File: config.mk
export PLATFORM = ihp-sg13g2
export DESIGN_NAME = mem_initiator
export DESIGN_NICKNAME = d
export VERILOG_FILES = /design/src/rtl/mem_initiator.sv
export SDC_FILE = /design/constraint.sdc
export NUM_CORES = 1
export LEC_CHECK = 0
export BUFFER_PORTS_ARGS = -buffer_cell sg13g2_buf_2
export CORE_ASPECT_RATIO = 1.5
export CORE_MARGIN = 25
export CORE_UTILIZATION = 40
export DETAILED_ROUTE_END_ITERATION = 8
export PLACE_DENSITY = 0.69
export SLEW_MARGIN = 20
export SYNTH_ARGS = -nofsm -noshare
export SYNTH_HDL_FRONTEND = slang
export SYNTH_SLANG_ARGS = --single-unit
File: constraint.sdc
create_clock -name clk -period 1.8 [get_ports clk]
set_input_delay 0 -clock clk [delete_from_list [all_inputs] [get_ports clk]]
set_output_delay 0 -clock clk [all_outputs]
set_load 0.02 [all_outputs]
File: src/rtl/mem_initiator.sv
//==============================================================================
// Module      : mem_initiator
// Description : Arbitrates thread fetches and s3 loads/stores onto the slowmem
//               strobe/mfc bus; returns tagged read responses to the pipeline.
// Revision    : 1.0 - initial release
//==============================================================================
`default_nettype none

module mem_initiator #(
    parameter int MEMDELAY = 4,
    parameter int TIMEOUT  = MEMDELAY + 3
) (
    input  logic        clk,
    input  logic        reset,
    input  logic [1:0]  fetch_req,
    input  logic [15:0] fetch_addr0,
    input  logic [15:0] fetch_addr1,
    output logic [1:0]  fetch_ack,
    input  logic        d_req,
    input  logic        d_write,
    input  logic        d_pid,
    input  logic [15:0] d_addr,
    input  logic [15:0] d_wdata,
    input  logic [8:0]  d_tag,
    output logic        d_ack,
    output logic        strobe,
    output logic        rnotw,
    output logic [15:0] addr,
    output logic [15:0] wdata,
    input  logic        mfc,
    input  logic [15:0] rdata,
    output logic        resp_valid,
    output logic        resp_pid,
    output logic        resp_load,
    output logic [8:0]  resp_tag,
    output logic [15:0] resp_data,
    output logic        busy,
    output logic        err
);

    localparam logic [0:0] c_ST_IDLE = 1'b0;
    localparam logic [0:0] c_ST_WAIT = 1'b1;

    // Counter sized to cover the larger of the two limits so TIMEOUT overrides stay safe.
    localparam int c_WD_MAX = (TIMEOUT > MEMDELAY) ? TIMEOUT : MEMDELAY;
    localparam int c_WD_W   = $clog2(c_WD_MAX + 1);
    localparam logic [c_WD_W-1:0] c_WD_LAST = c_WD_W'(TIMEOUT - 1);
    localparam logic [c_WD_W-1:0] c_WD_ONE  = c_WD_W'(1);

    logic [0:0]        r_state;
    logic [0:0]        w_next_state;
    logic              r_rr;
    logic [c_WD_W-1:0] r_wd;

    logic              r_strobe;
    logic              r_rnotw;
    logic [15:0]       r_addr;
    logic [15:0]       r_wdata;
    logic              r_rec_pid;
    logic              r_rec_load;
    logic [8:0]        r_rec_tag;
    logic              r_resp_valid;
    logic              r_resp_pid;
    logic              r_resp_load;
    logic [8:0]        r_resp_tag;
    logic [15:0]       r_resp_data;
    logic              r_err;

    logic              w_fetch_pid;
    logic              w_fetch_grant;
    logic              w_read_grant;
    logic              w_store_grant;
    logic              w_any_grant;
    logic [15:0]       w_grant_addr;
    logic              w_in_wait;
    logic              w_wd_last;

    assign w_fetch_pid   = fetch_req[r_rr] ? r_rr : ~r_rr;
    assign w_fetch_grant = |fetch_ack;
    assign w_store_grant = d_ack & d_write;
    assign w_read_grant  = w_fetch_grant | (d_ack & ~d_write);
    assign w_any_grant   = w_fetch_grant | d_ack;
    assign w_grant_addr  = d_ack ? d_addr : (fetch_ack[1] ? fetch_addr1 : fetch_addr0);
    assign w_in_wait     = (r_state == c_ST_WAIT);
    assign w_wd_last     = (r_wd == c_WD_LAST);

    always_ff @(posedge clk or posedge reset) begin
        if (reset) begin
            r_state <= c_ST_IDLE;
        end else begin
            r_state <= w_next_state;
        end
    end

    // mfc takes precedence over the watchdog when both land in the same cycle.
    always_comb begin
        w_next_state = r_state;
        case (r_state)
            c_ST_IDLE: begin
                if (w_read_grant) begin
                    w_next_state = c_ST_WAIT;
                end
            end
            c_ST_WAIT: begin
                if (mfc || w_wd_last) begin
                    w_next_state = c_ST_IDLE;
                end
            end
            default: w_next_state = c_ST_IDLE;
        endcase
    end

    // Grants never look at mfc, so a completing read cannot steal a store slot.
    always_comb begin
        fetch_ack = 2'b00;
        d_ack     = 1'b0;
        if (!reset) begin
            case (r_state)
                c_ST_IDLE: begin
                    if (d_req) begin
                        d_ack = 1'b1;
                    end else if (|fetch_req) begin
                        fetch_ack[w_fetch_pid] = 1'b1;
                    end
                end
                c_ST_WAIT: begin
                    d_ack = d_req & d_write;
                end
                default: begin
                    fetch_ack = 2'b00;
                    d_ack     = 1'b0;
                end
            endcase
        end
    end

    always_ff @(posedge clk or posedge reset) begin
        if (reset) begin
            r_rr         <= 1'b0;
            r_wd         <= '0;
            r_strobe     <= 1'b0;
            r_rnotw      <= 1'b1;
            r_addr       <= 16'h0000;
            r_wdata      <= 16'h0000;
            r_rec_pid    <= 1'b0;
            r_rec_load   <= 1'b0;
            r_rec_tag    <= 9'h000;
            r_resp_valid <= 1'b0;
            r_resp_pid   <= 1'b0;
            r_resp_load  <= 1'b0;
            r_resp_tag   <= 9'h000;
            r_resp_data  <= 16'h0000;
            r_err        <= 1'b0;
        end else begin
            r_strobe     <= w_any_grant;
            r_resp_valid <= 1'b0;

            if (w_any_grant) begin
                r_addr  <= w_grant_addr;
                r_rnotw <= w_read_grant;
            end

            if (w_store_grant) begin
                r_wdata <= d_wdata;
            end

            if (w_read_grant) begin
                r_rec_pid  <= d_ack ? d_pid : fetch_ack[1];
                r_rec_load <= d_ack;
                r_rec_tag  <= d_ack ? d_tag : 9'h000;
                r_wd       <= '0;
            end else if (w_in_wait && !mfc && !w_wd_last) begin
                r_wd <= r_wd + c_WD_ONE;
            end

            if (w_in_wait && mfc) begin
                r_resp_valid <= 1'b1;
                r_resp_pid   <= r_rec_pid;
                r_resp_load  <= r_rec_load;
                r_resp_tag   <= r_rec_tag;
                r_resp_data  <= rdata;
            end

            if (w_in_wait && !mfc && w_wd_last) begin
                r_err <= 1'b1;
            end

            if (w_fetch_grant) begin
                r_rr <= ~r_rr;
            end
        end
    end

    assign strobe     = r_strobe;
    assign rnotw      = r_rnotw;
    assign addr       = r_addr;
    assign wdata      = r_wdata;
    assign resp_valid = r_resp_valid;
    assign resp_pid   = r_resp_pid;
    assign resp_load  = r_resp_load;
    assign resp_tag   = r_resp_tag;
    assign resp_data  = r_resp_data;
    assign busy       = w_in_wait;
    assign err        = r_err;

endmodule

`default_nettype wire

### After elaboration in Yosys (flattened, before gate mapping)

Index checks and enable logic that the tools add are counted.

| cells by class | value |
|---|---|
| add/sub/neg operators | 1 |
| reductions and logical operators | 11 |
| mux-type cells | 22 |
| bitwise logic cells | 8 |
| shift operators | 0 |
| div/mod/pow operators | 0 |
| magnitude comparators | 3 |
| multiply operators | 0 |
| equality and inequality tests | 1 |

Operator list:

| kind | number |
|---|---|
| 16-bit 2-to-1 mux | 2 |
| 1-bit 2-to-1 mux | 10 |
| 9-bit 2-to-1 mux | 1 |
| 2-bit 2-to-1 mux | 4 |
| 3-bit 2-to-1 mux | 2 |
| 1-bit logical AND | 5 |
| 1-bit by 2-bit less-than comparator with 1-bit output, second input constant | 2 |
| 1-bit one-hot mux with 2 select lines | 2 |
| 2-bit OR reduction | 2 |
| 3-bit by 1-bit adder with 3-bit output, second input constant | 1 |
| 1-bit bitwise AND | 3 |
| 3-bit == test, second input constant | 1 |
| 1-bit inverter | 3 |
| 1-bit zero test | 2 |
| 1-bit bitwise OR | 2 |
| 2-bit nonzero test | 1 |
| 1-bit demux with 1-bit select | 1 |
| 1-bit greater-or-equal comparator, second input constant | 1 |
| 1-bit logical OR | 1 |

| storage, ports and cells | value |
|---|---|
| word-level logic and storage cells | 62 |
| output and inout bits | 67 |
| bits in writable memories | 0 |
| memory bits (read-only) | 0 |
| input port bits | 97 |
| bits in latches | 0 |
| memories kept | 0 |
| flip-flop bits (word level) | 79 |

### Logic depth before layout (Yosys ltp)

Gate-level depths: netlist of run 1.

| depth | value |
|---|---|
| word-level depth | 15 |
| mapped depth | 6 |
| depth with buffers taken out | 4 |

### Worst setup path after synthesis of run 1

Ideal clock, no wire load.

| timing path | value |
|---|---|
| path kind | register -> register |
| start point | register r_state, in the netlist busy |
| end point | register r_rec_pid |
| path buffers | 1 |
| stages on the path, launching flop included | 6 |
| required time | 1.680 ns |
| setup time | 0.120 ns |
| setup slack | 0.809 ns |
| clock period less this slack | 0.991 ns |
| arrival | 0.871 ns |
| path through | dfrbpq_1 -> nor3_2 -> nand2_1 -> buf_2 -> nor2b_1 -> nand3b_1 |

| between the ends | value |
|---|---|
| elaborated cells between the ends (all ways) | 9 |
| those cells by class | mux: 5; bitwise: 3; reduce/logical: 1 |

RTL lines:

| item | line | source |
|---|---|---|
| from (decl) | 50 | `logic [0:0] r_state;` |
| from (signal assigned) | 89 | `r_state <= c_ST_IDLE;` |
| from (signal assigned) | 91 | `r_state <= w_next_state;` |
| 2-bit 2-to-1 mux (*) | 118 | `case (r_state)` |
| 2-bit 2-to-1 mux (*) | 117 | `if (!reset) begin` |
| named net fetch_ack[1] | 18 | `output logic [1:0] fetch_ack,` |
| 2-bit OR reduction | 79 | `assign w_fetch_grant = \|fetch_ack;` |
| 1-bit bitwise OR | 81 | `assign w_read_grant = w_fetch_grant \| (d_ack & ~d_write);` |
| to (signal assigned) | 168 | `r_rec_pid <= d_ack ? d_pid : fetch_ack[1];` |
| to (decl) | 59 | `logic r_rec_pid;` |

Mark *: on every way through the listed nets, which the timed path passes. The rest lies on a longest branch.
A chain may end at the register's enable or synchronous reset.

### Final worst setup path of run 1

| timing path | value |
|---|---|
| start point | register r_rr |
| end point | register r_addr[10], in the netlist addr[10] |

| between the ends | value |
|---|---|
| cells in the longest elaborated chain, start to end | 13 |
| elaborated cells between the ends (all ways) | 17 |
| those cells by class | order compare: 2; mux: 11; bitwise: 2; reduce/logical: 2 |

RTL lines:

| item | line | source |
|---|---|---|
| from (decl) | 52 | `logic r_rr;` |
| from (signal assigned) | 189 | `r_rr <= ~r_rr;` |
| 1-bit 2-to-1 mux (not written as such) (2 in series) | 78 | `assign w_fetch_pid = fetch_req[r_rr] ? r_rr : ~r_rr;` |
| 1-bit 2-to-1 mux (*) | 78 |  |
| 1-bit by 2-bit less-than comparator with 1-bit output (not written as such) / 1-bit greater-or-equal comparator (equally long branches) | 123 | `fetch_ack[w_fetch_pid] = 1'b1;` |
| 1-bit logical AND (not written as such) | 123 |  |
| 1-bit 2-to-1 mux (not written as such) | 123 |  |
| 1-bit demux with 1-bit select (*) | 123 |  |
| 2-bit 2-to-1 mux (*) | 122 | `end else if (\|fetch_req) begin` |
| 2-bit 2-to-1 mux (*) | 120 | `if (d_req) begin` |
| 2-bit 2-to-1 mux (*) | 118 |  |
| 2-bit 2-to-1 mux (*) | 117 |  |
| 16-bit 2-to-1 mux / 2-bit OR reduction (equally long branches) | 83, 79 |  |
| 16-bit 2-to-1 mux / 1-bit bitwise OR (equally long branches) | 83, 82 |  |
| to (signal assigned) | 159 | `r_addr <= w_grant_addr;` |
| to (decl) | 57 | `logic [15:0] r_addr;` |

Every way passes the cells marked *; elsewhere a longest branch is shown, timed or not. The select of a mux whose other input is x is not followed.

==> results.ini, run 1 <==
[routing]
drt-initial-drc-count = 170
remaining_drc_errors = 0
first_pass_iters = 4
wl_per_cell_um = 30.3
drtAntennaViolNets = 0
viasPerCell = 5.53
routed-via-count = 3068
finalWirelength_mm = 16.8

[timing]
drv_fanout = 1
fin_skew_ns = 0.00513
finalMaxSlewViolations = 0
grt_setup_unrepaired = no
fin_crit_sh_pct = 95.3
relSlewSlack_pct = 90.0
worst_slew_pin_slew_ns = 0.250
min_period_ns = 1.72
max_freq_ghz = 0.583
setup_viol = 0
setup_tns_ns = 0
hold_viol_final = 0

[global_route]
antenna_found_initial = 0
grt_pass1_vias = 3384
grt_overflow = 0
track_usage_pct = 7.42
grt_pass1_wl_mm = 25.0
grt_max_degree = 17

[die]
fp-row-count = 40
core_area_sq_um = 15300
tap_cells = 0
die_w_um = 152
num_io_pins = 164
dieHeight_um = 203
start_util_pct = 40.7
die-area_sq_um = 30800

[finish]
area_delta_synth_final_pct = 56.7
multi_input_area_sq_um = 2040
drive_gt1_share_pct = 35.3
final_nets = 653
fill_cells = 710
antenna_cells = 0
register_area_sq_um = 3870
final_cell_area_sq_um = 9760

[place]
place_area_sq_um = 7730
io_buffers = 163
routabilityCongestion = 0.591
dpl.hpwl_mm = 12.6

[worst_setup_path]
slowest_delay_ns = 0.39
rrSetupSlack_ns = 0.08
critPathTopFamily = buffers and inverters
worst-path-max-fanout = 8
slowest_stage = dlygate4sd3_1
path_cells = or2_1, buf_2, nand2_2, buf_2, a21oi_1, dlygate4sd3_1, o21ai_1, dlygate4sd3_1
critPathRequiredTime_ns = 1.97
end_kind = register
critPathBufInv = 4
critPathLaunchType = register
critPathArrivalTime_ns = 1.89
criticalPathCategory = register to register

[synth]
synth.avg_cell_area_sq_um = 22.4
yosysWarnings = 1
synth_fp_nets = 375
synth-seq-cells = 79
yosysSeqAreaShare_pct = 62.2
synth_cell_types = 27
synth_area_sq_um = 6230
netlist_instances = 278

[cts]
tritoncts = built
clock_latency_ns = 0.29
clk_path_buf_depth = 2
htreeDepth = 4
cts.sinks = 79
numCtsBuffers = 17
cts-root-buf = buf_8
clkTransAtPathRegs_ns = 0.03
cts_setup_buffers = 0

[pwr]
leakagePower_nw = 448
ir_drop_mv = 7.15
power_density_nw_per_um2 = 645

[status]
status = finished, violations left
violations = fanout limit

[min_path]
hp-class = primary input to register

[job]
maxCapViolations = 0

## path summary, 6_finish.rpt
check	from	end	cells past startpoint
max	r_rr$_DFFE_PP0P_	addr[10]$_DFFE_PP0P_	8
min	reset	r_wd[2]$_DFFE_PP0P_	3
max reg2reg	r_rr$_DFFE_PP0P_	addr[10]$_DFFE_PP0P_	8
min reg2reg	err$_DFFE_PP0P_	err$_DFFE_PP0P_	1
max in group asynchronous	reset	addr[14]$_DFFE_PP0P_	4
min in group asynchronous	reset	resp_tag[2]$_DFFE_PP0P_	2
## Yosys cell counts
library cell,instances,share of area [%]
dfrbpq_1,79,62
a21o_1,1,0.20
nand3_1,11,1.6
nor2_1,9,1.0
xnor2_1,1,0.23
nor2b_1,2,0.29
nand2_2,3,0.52
a21oi_1,17,2.5
o21ai_1,25,3.6
mux2_1,37,11
buf_8,5,1.9
nand2_1,7,0.82
and2_1,2,0.29
xor2_1,2,0.47
buf_2,5,0.73
nor3_2,1,0.26
buf_1,4,0.47
and3_1,16,3.3
nor2b_2,1,0.20
nand3b_1,3,0.61
a22oi_1,17,3.0
nor4_2,1,0.35
or2_1,4,0.58
inv_1,14,1.2
mux2_2,6,1.9
buf_4,3,0.70
nand2b_1,2,0.29
## per-stage QoR
stage | power (mW) | worst slack, ns | hold WS [ns] | utilization (%) | cells
2_1_floorplan | 3.75 | 0.221 | 0.110 | - | 278
3_3_place_gp | 4.19 | 0.672 | 0.182 | 50.5 | 459
3_5_place_dp | 4.22 | 0.623 | 0.180 | 50.5 | 459
4_1_cts | 6.31 | 0.0294 | 0.0110 | 63.7 | 555
5_1_grt | 6.52 | 0.00545 | 0.0236 | 63.7 | 555
6_report | 6.30 | 0.0849 | 0.0164 | 63.7 | 555
## layout make-up
| cell class | instances | share of cell area [%] |
|---|---|---|
| clock buffers | 17 | 7.68 |
| clock inverters | 1 | 0.0558 |
| inverters | 14 | 0.781 |
| multi-input cells | 168 | 21.0 |
| flip-flops and latches | 79 | 39.7 |
| repair buffers | 276 | 30.9 |
## worst register-to-register path, stage delays in order (launching register included)
cell	delay, ns
dfrbpq_1	0.22
or2_1	0.12
buf_2	0.13
nand2_2	0.09
buf_2	0.14
a21oi_1	0.08
dlygate4sd3_1	0.38
o21ai_1	0.06
dlygate4sd3_1	0.39
## power by group
part	switching (mW)	internal, mW
logic	0.638	0.695
registers	0.155	2.93
clock network	0.549	1.33
total	1.34	4.96
## sequential cells by signal (all words and copies together), names as in the netlist
| register | count |
|---|---|
| strobe | 1 |
| r_rec_tag | 9 |
| err | 1 |
| resp_valid | 1 |
| resp_data | 16 |
| r_rec_pid | 1 |
| resp_tag | 9 |
| r_wd | 3 |
| busy | 1 |
| resp_load | 1 |
| rnotw | 1 |
| r_rec_load | 1 |
| wdata | 16 |
| addr | 16 |
| r_rr | 1 |
| resp_pid | 1 |
## cell usage in the layout (no fill, tap or decap), types with 2 or more instances in the layout
| cell | Yosys | final |
|---|---|---|
| dfrbpq_1 | 79 | 79 |
| a21oi_1 | 17 | 17 |
| nand2b_1 | 2 | 2 |
| and2_1 | 2 | 2 |
| dlygate4sd3_1 | 0 | 78 |
| nor2_1 | 9 | 9 |
| and3_1 | 16 | 16 |
| nand2_2 | 3 | 3 |
| inv_1 | 14 | 15 |
| nand3b_1 | 3 | 3 |
| nor2b_1 | 2 | 2 |
| or2_1 | 4 | 4 |
| mux2_2 | 6 | 6 |
| buf_2 | 5 | 167 |
| o21ai_1 | 25 | 25 |
| buf_16 | 0 | 16 |
| xor2_1 | 2 | 2 |
| buf_1 | 4 | 31 |
| a22oi_1 | 17 | 17 |
| mux2_1 | 37 | 37 |
| nand3_1 | 11 | 11 |
| nand2_1 | 7 | 7 |
## metal layers
metal	wire length, um	vias up	GRT usage (%)
Metal5	0	-	0
Metal4	462	0	0.0873
Metal3	7740	88	12.1
Metal2	8610	1373	18.1
Metal1	-	1607	-
## timing repair
action                     CTS  global route
gates resized for setup      0             3
hold endpoints to repair    60             0
hold buffers                78             0
setup endpoints to repair    0             1
## logic make-up (layout without fill, tap and decap cells)
logic type                count (synthesis)  in the layout  share of synthesized area (%)
buffers and inverters                    31            308                           5.01
muxes                                    43             43                           12.7
AOI/OAI and AO/OA                        60             60                           9.29
and+or+nand+nor                          62             62                           10.1
xor gates and xnor gates                  3              3                          0.699
DFF                                      79             79                           62.2
Power figures use the tool's default switching activity.
==> run 2, diff against run 1 <==
--- a/config.mk
+++ b/config.mk
@@ -5,12 +5,13 @@
 export SDC_FILE = /design/constraint.sdc
 export NUM_CORES = 1
 export LEC_CHECK = 0
+export ABC_AREA = 1
 export BUFFER_PORTS_ARGS = -buffer_cell sg13g2_buf_2
 export CORE_ASPECT_RATIO = 1.5
 export CORE_MARGIN = 25
 export CORE_UTILIZATION = 40
 export DETAILED_ROUTE_END_ITERATION = 8
-export PLACE_DENSITY = 0.69
+export PLACE_DENSITY_LB_ADDON = 0.3
 export SLEW_MARGIN = 20
 export SYNTH_ARGS = -nofsm -noshare
 export SYNTH_HDL_FRONTEND = slang
==> constraint.sdc (replaced) <==
create_clock -name clk -period 1.54 [get_ports clk]
set_input_delay 0 -clock clk [delete_from_list [all_inputs] [get_ports clk]]
set_output_delay 0 -clock clk [all_outputs]
set_load 0.02 [all_outputs]
==> results.ini, run 2 <==
[status]
status = finished, violations left
violations = fanout limit

[job]
maxCapViolations = 0  ; unchanged

[finish]
area_delta_synth_final_pct = 58.9
final_nets = 774  ; +19%
layout_common_cells = buf_2, dlygate4sd3_1, nand2_1
fill_cells = 772  ; +8.7%
antenna_cells = 0  ; unchanged
register_area_sq_um = 3870  ; unchanged
drive_gt1_share_pct = 28.6  ; -6.8 points
multi_input_area_sq_um = 2160  ; +5.7%
layout_commonest_cell = buf_2

[synth]
synth-seq-cells = 79  ; unchanged
synth_area_leaders = dfrbpq_1, nand2_1, mux2_1, inv_1, o21ai_1
synth_top_area_share_pct = 59.2  ; -3.0 points
yosysMostFrequentCell = nand2_1
synth_top_cell_by_area = dfrbpq_1
yosysSeqAreaShare_pct = 59.2  ; -3.0 points
yosysWarnings = 1  ; unchanged
netlist_instances = 384  ; +38%
synth_fp_nets = 481  ; +28%
synth.avg_cell_area_sq_um = 17.0  ; -24%
synth_flop_cell = dfrbpq_1
netlist_top_cells_count = nand2_1, dfrbpq_1, inv_1, mux2_1, o21ai_1
synth_area_sq_um = 6540  ; +5.0%
synth_cell_types = 21  ; -22%

[routing]
routed-via-count = 3393  ; +11%
first_pass_iters = 4  ; unchanged
wl_per_cell_um = 25.4  ; -16%
drtAntennaViolNets = 0  ; unchanged
drt-initial-drc-count = 191  ; +12%
viasPerCell = 5.02  ; -9.2%
remaining_drc_errors = 0  ; unchanged
finalWirelength_mm = 17.2  ; +2.2%

[pwr]
ir_drop_mv = 11.3  ; +58%
p_sw_share_pct = 20.8  ; -0.49 points
power_density_nw_per_um2 = 680  ; +5.3%
p_int_mw = 5.59  ; +13%
net-switching-power_mw = 1.47  ; +9.6%
p_total_mw = 7.06  ; +12%
comb_power_share_pct = 19.0  ; -2.2 points
p_clk_share_pct = 31.0  ; +1.2 points
seqPwrFrac_pct = 50.1  ; +1.1 points
leakagePower_nw = 454  ; +1.3%

[place]
dpl.hpwl_mm = 12.9  ; +2.4%
routabilityCongestion = 0.560  ; -5.3%
io_buffers = 163  ; unchanged

[timing]
min_period_ns = 1.42  ; -0.293 ns
timing.hold.ws_ns = 0.0179  ; +0.00151 ns
fin_crit_sh_pct = 92.3  ; -3.0 points
hold_viol_final = 0  ; unchanged
relSlewSlack_pct = 89.1  ; -0.95 points
worst_slew_pin_slew_ns = 0.274  ; +0.0238 ns
finalMaxSlewViolations = 0  ; unchanged
fin_skew_ns = 0.00422  ; -0.000914 ns
setup_viol = 0  ; unchanged
max_freq_ghz = 0.703  ; +21%
setup_tns_ns = 0  ; unchanged
drv_fanout = 1  ; unchanged

[cts]
clkTransAtPathRegs_ns = 0.03  ; about the same
clock_latency_ns = 0.29  ; about the same
htreeDepth = 4  ; unchanged
cts.sinks = 79  ; unchanged
cts-root-buf = buf_8
tritoncts = built
numCtsBuffers = 17  ; unchanged
clk_path_buf_depth = 2  ; unchanged

[global_route]
grt_overflow = 0  ; unchanged
antenna_found_initial = 0  ; unchanged
grt_pass1_wl_mm = 25.7  ; +2.9%
track_usage_pct = 7.46  ; +0.046 points
grt_max_degree = 17  ; unchanged
grt_pass1_vias = 3610  ; +6.7%

[die]
core_area_sq_um = 16100  ; +4.9%
die-area_sq_um = 31900  ; +3.6%
num_io_pins = 164  ; unchanged
die_w_um = 154  ; +1.7%
start_util_pct = 40.7  ; about the same
dieHeight_um = 207  ; +1.9%
fp-row-count = 41  ; +2.5%
tap_cells = 0  ; unchanged

[worst_setup_path]
worst-path-max-fanout = 8  ; unchanged
criticalPathCategory = register to register
critPathArrivalTime_ns = 1.59  ; -0.30 ns
end_kind = register
critPathLaunchType = register
critPathRequiredTime_ns = 1.71  ; -0.26 ns

[min_path]
hp-class = primary input to register

-- run 2: cell types whose count changed after synthesis, sizes merged, moves of 2 or more --
cell | previous run | this run
buf | 17 | 15
mux2 | 43 | 33
nand2 | 10 | 93
o21ai | 25 | 21
nand3b | 3 | 0
nor3 | 1 | 20
nor2b | 3 | 17
nand3 | 11 | 3
nand2b | 2 | 4
and3 | 16 | 0
inv | 14 | 69
or2 | 4 | 0
a22oi | 17 | 0
-- run 2: cells by family after synthesis --
group                     share of synthesized area, %
and+or+nand+nor                                   18.0
buffers and inverters                             7.85
DFF                                               59.2
AOI/OAI and AO/OA                                 5.60
muxes                                             9.16
xor gates and xnor gates                         0.222
-- run 2: path summary, 6_finish.rpt --
check	slack (ns)	endpoint	start	depth (start not counted)
setup reg to reg	0.12	addr[3]$_DFFE_PP0P_	busy$_DFF_PP0_	9
setup / recovery	0.12	addr[3]$_DFFE_PP0P_	busy$_DFF_PP0_	9
min in group asynchronous	0.14	r_rec_tag[6]$_DFFE_PP0P_	reset	3
hold reg to reg	0.29	resp_tag[1]$_DFFE_PP0P_	resp_tag[1]$_DFFE_PP0P_	2
hold / removal	0.02	r_rr$_DFFE_PP0P_	reset	5
max in group asynchronous	1.06	addr[14]$_DFFE_PP0P_	reset	4
-- run 2: worst max-delay path: stages, from the launching register on --
cell and delay, ns:
dfrbpq_1 0.22, inv_1 0.06, nor2_1 0.05, nor2_2 0.13, buf_2 0.16, buf_2 0.13
nor3_1 0.05, nor2b_1 0.06, nand2_1 0.06, dlygate4sd3_1 0.38
-- run 2: cell type report --
| class | count | area share, % |
|---|---|---|
| inverters | 69 | 3.65 |
| repair buffers | 289 | 31.0 |
| flip-flops and latches | 79 | 37.3 |
| clock inverters | 1 | 0.0524 |
| clock buffers | 17 | 7.21 |
| multi-input cells | 221 | 20.8 |
-- run 2: routing by layer --
| metal | up-vias | track usage, % | routed length [um] |
|---|---|---|---|
| Metal3 | 50 | 10.3 | 6740 |
| Metal4 | 0 | 0 | 399 |
| Metal1 | 1846 | - | - |
| Metal2 | 1497 | 20.8 | 10000 |
| Metal5 | - | 0 | 0 |
-- run 2: timing repair --
item	CTS	global route
hold endpoints to repair	67	0
setup endpoints to repair	0	14
hold buffers	91	0
setup buffers	0	1
gates resized for setup	0	4
-- run 2: power by group through the flow --
stage | combinational, mW | clock (mW) | sequential [mW]
floorplan | 0.443 | 0 | 3.75
global placement | 1.18 | 0 | 3.54
detailed placement | 1.19 | 0 | 3.56
CTS | 1.35 | 2.23 | 3.54
global route | 1.47 | 2.29 | 3.57
finish | 1.34 | 2.19 | 3.54
-- run 2: stage by stage --
stage | cell area, sq um | worst slack, ns | std cells | utilization, %
after floorplan | 6540 | 0.141 | 384 | -
after global placement | 8130 | 0.442 | 566 | 50.6
after detailed placement | 8130 | 0.422 | 566 | 50.6
after CTS | 10400 | 0.0451 | 675 | 64.5
after global routing | 10400 | -0.00639 | 676 | 64.7
final | 10400 | 0.118 | 676 | 64.7
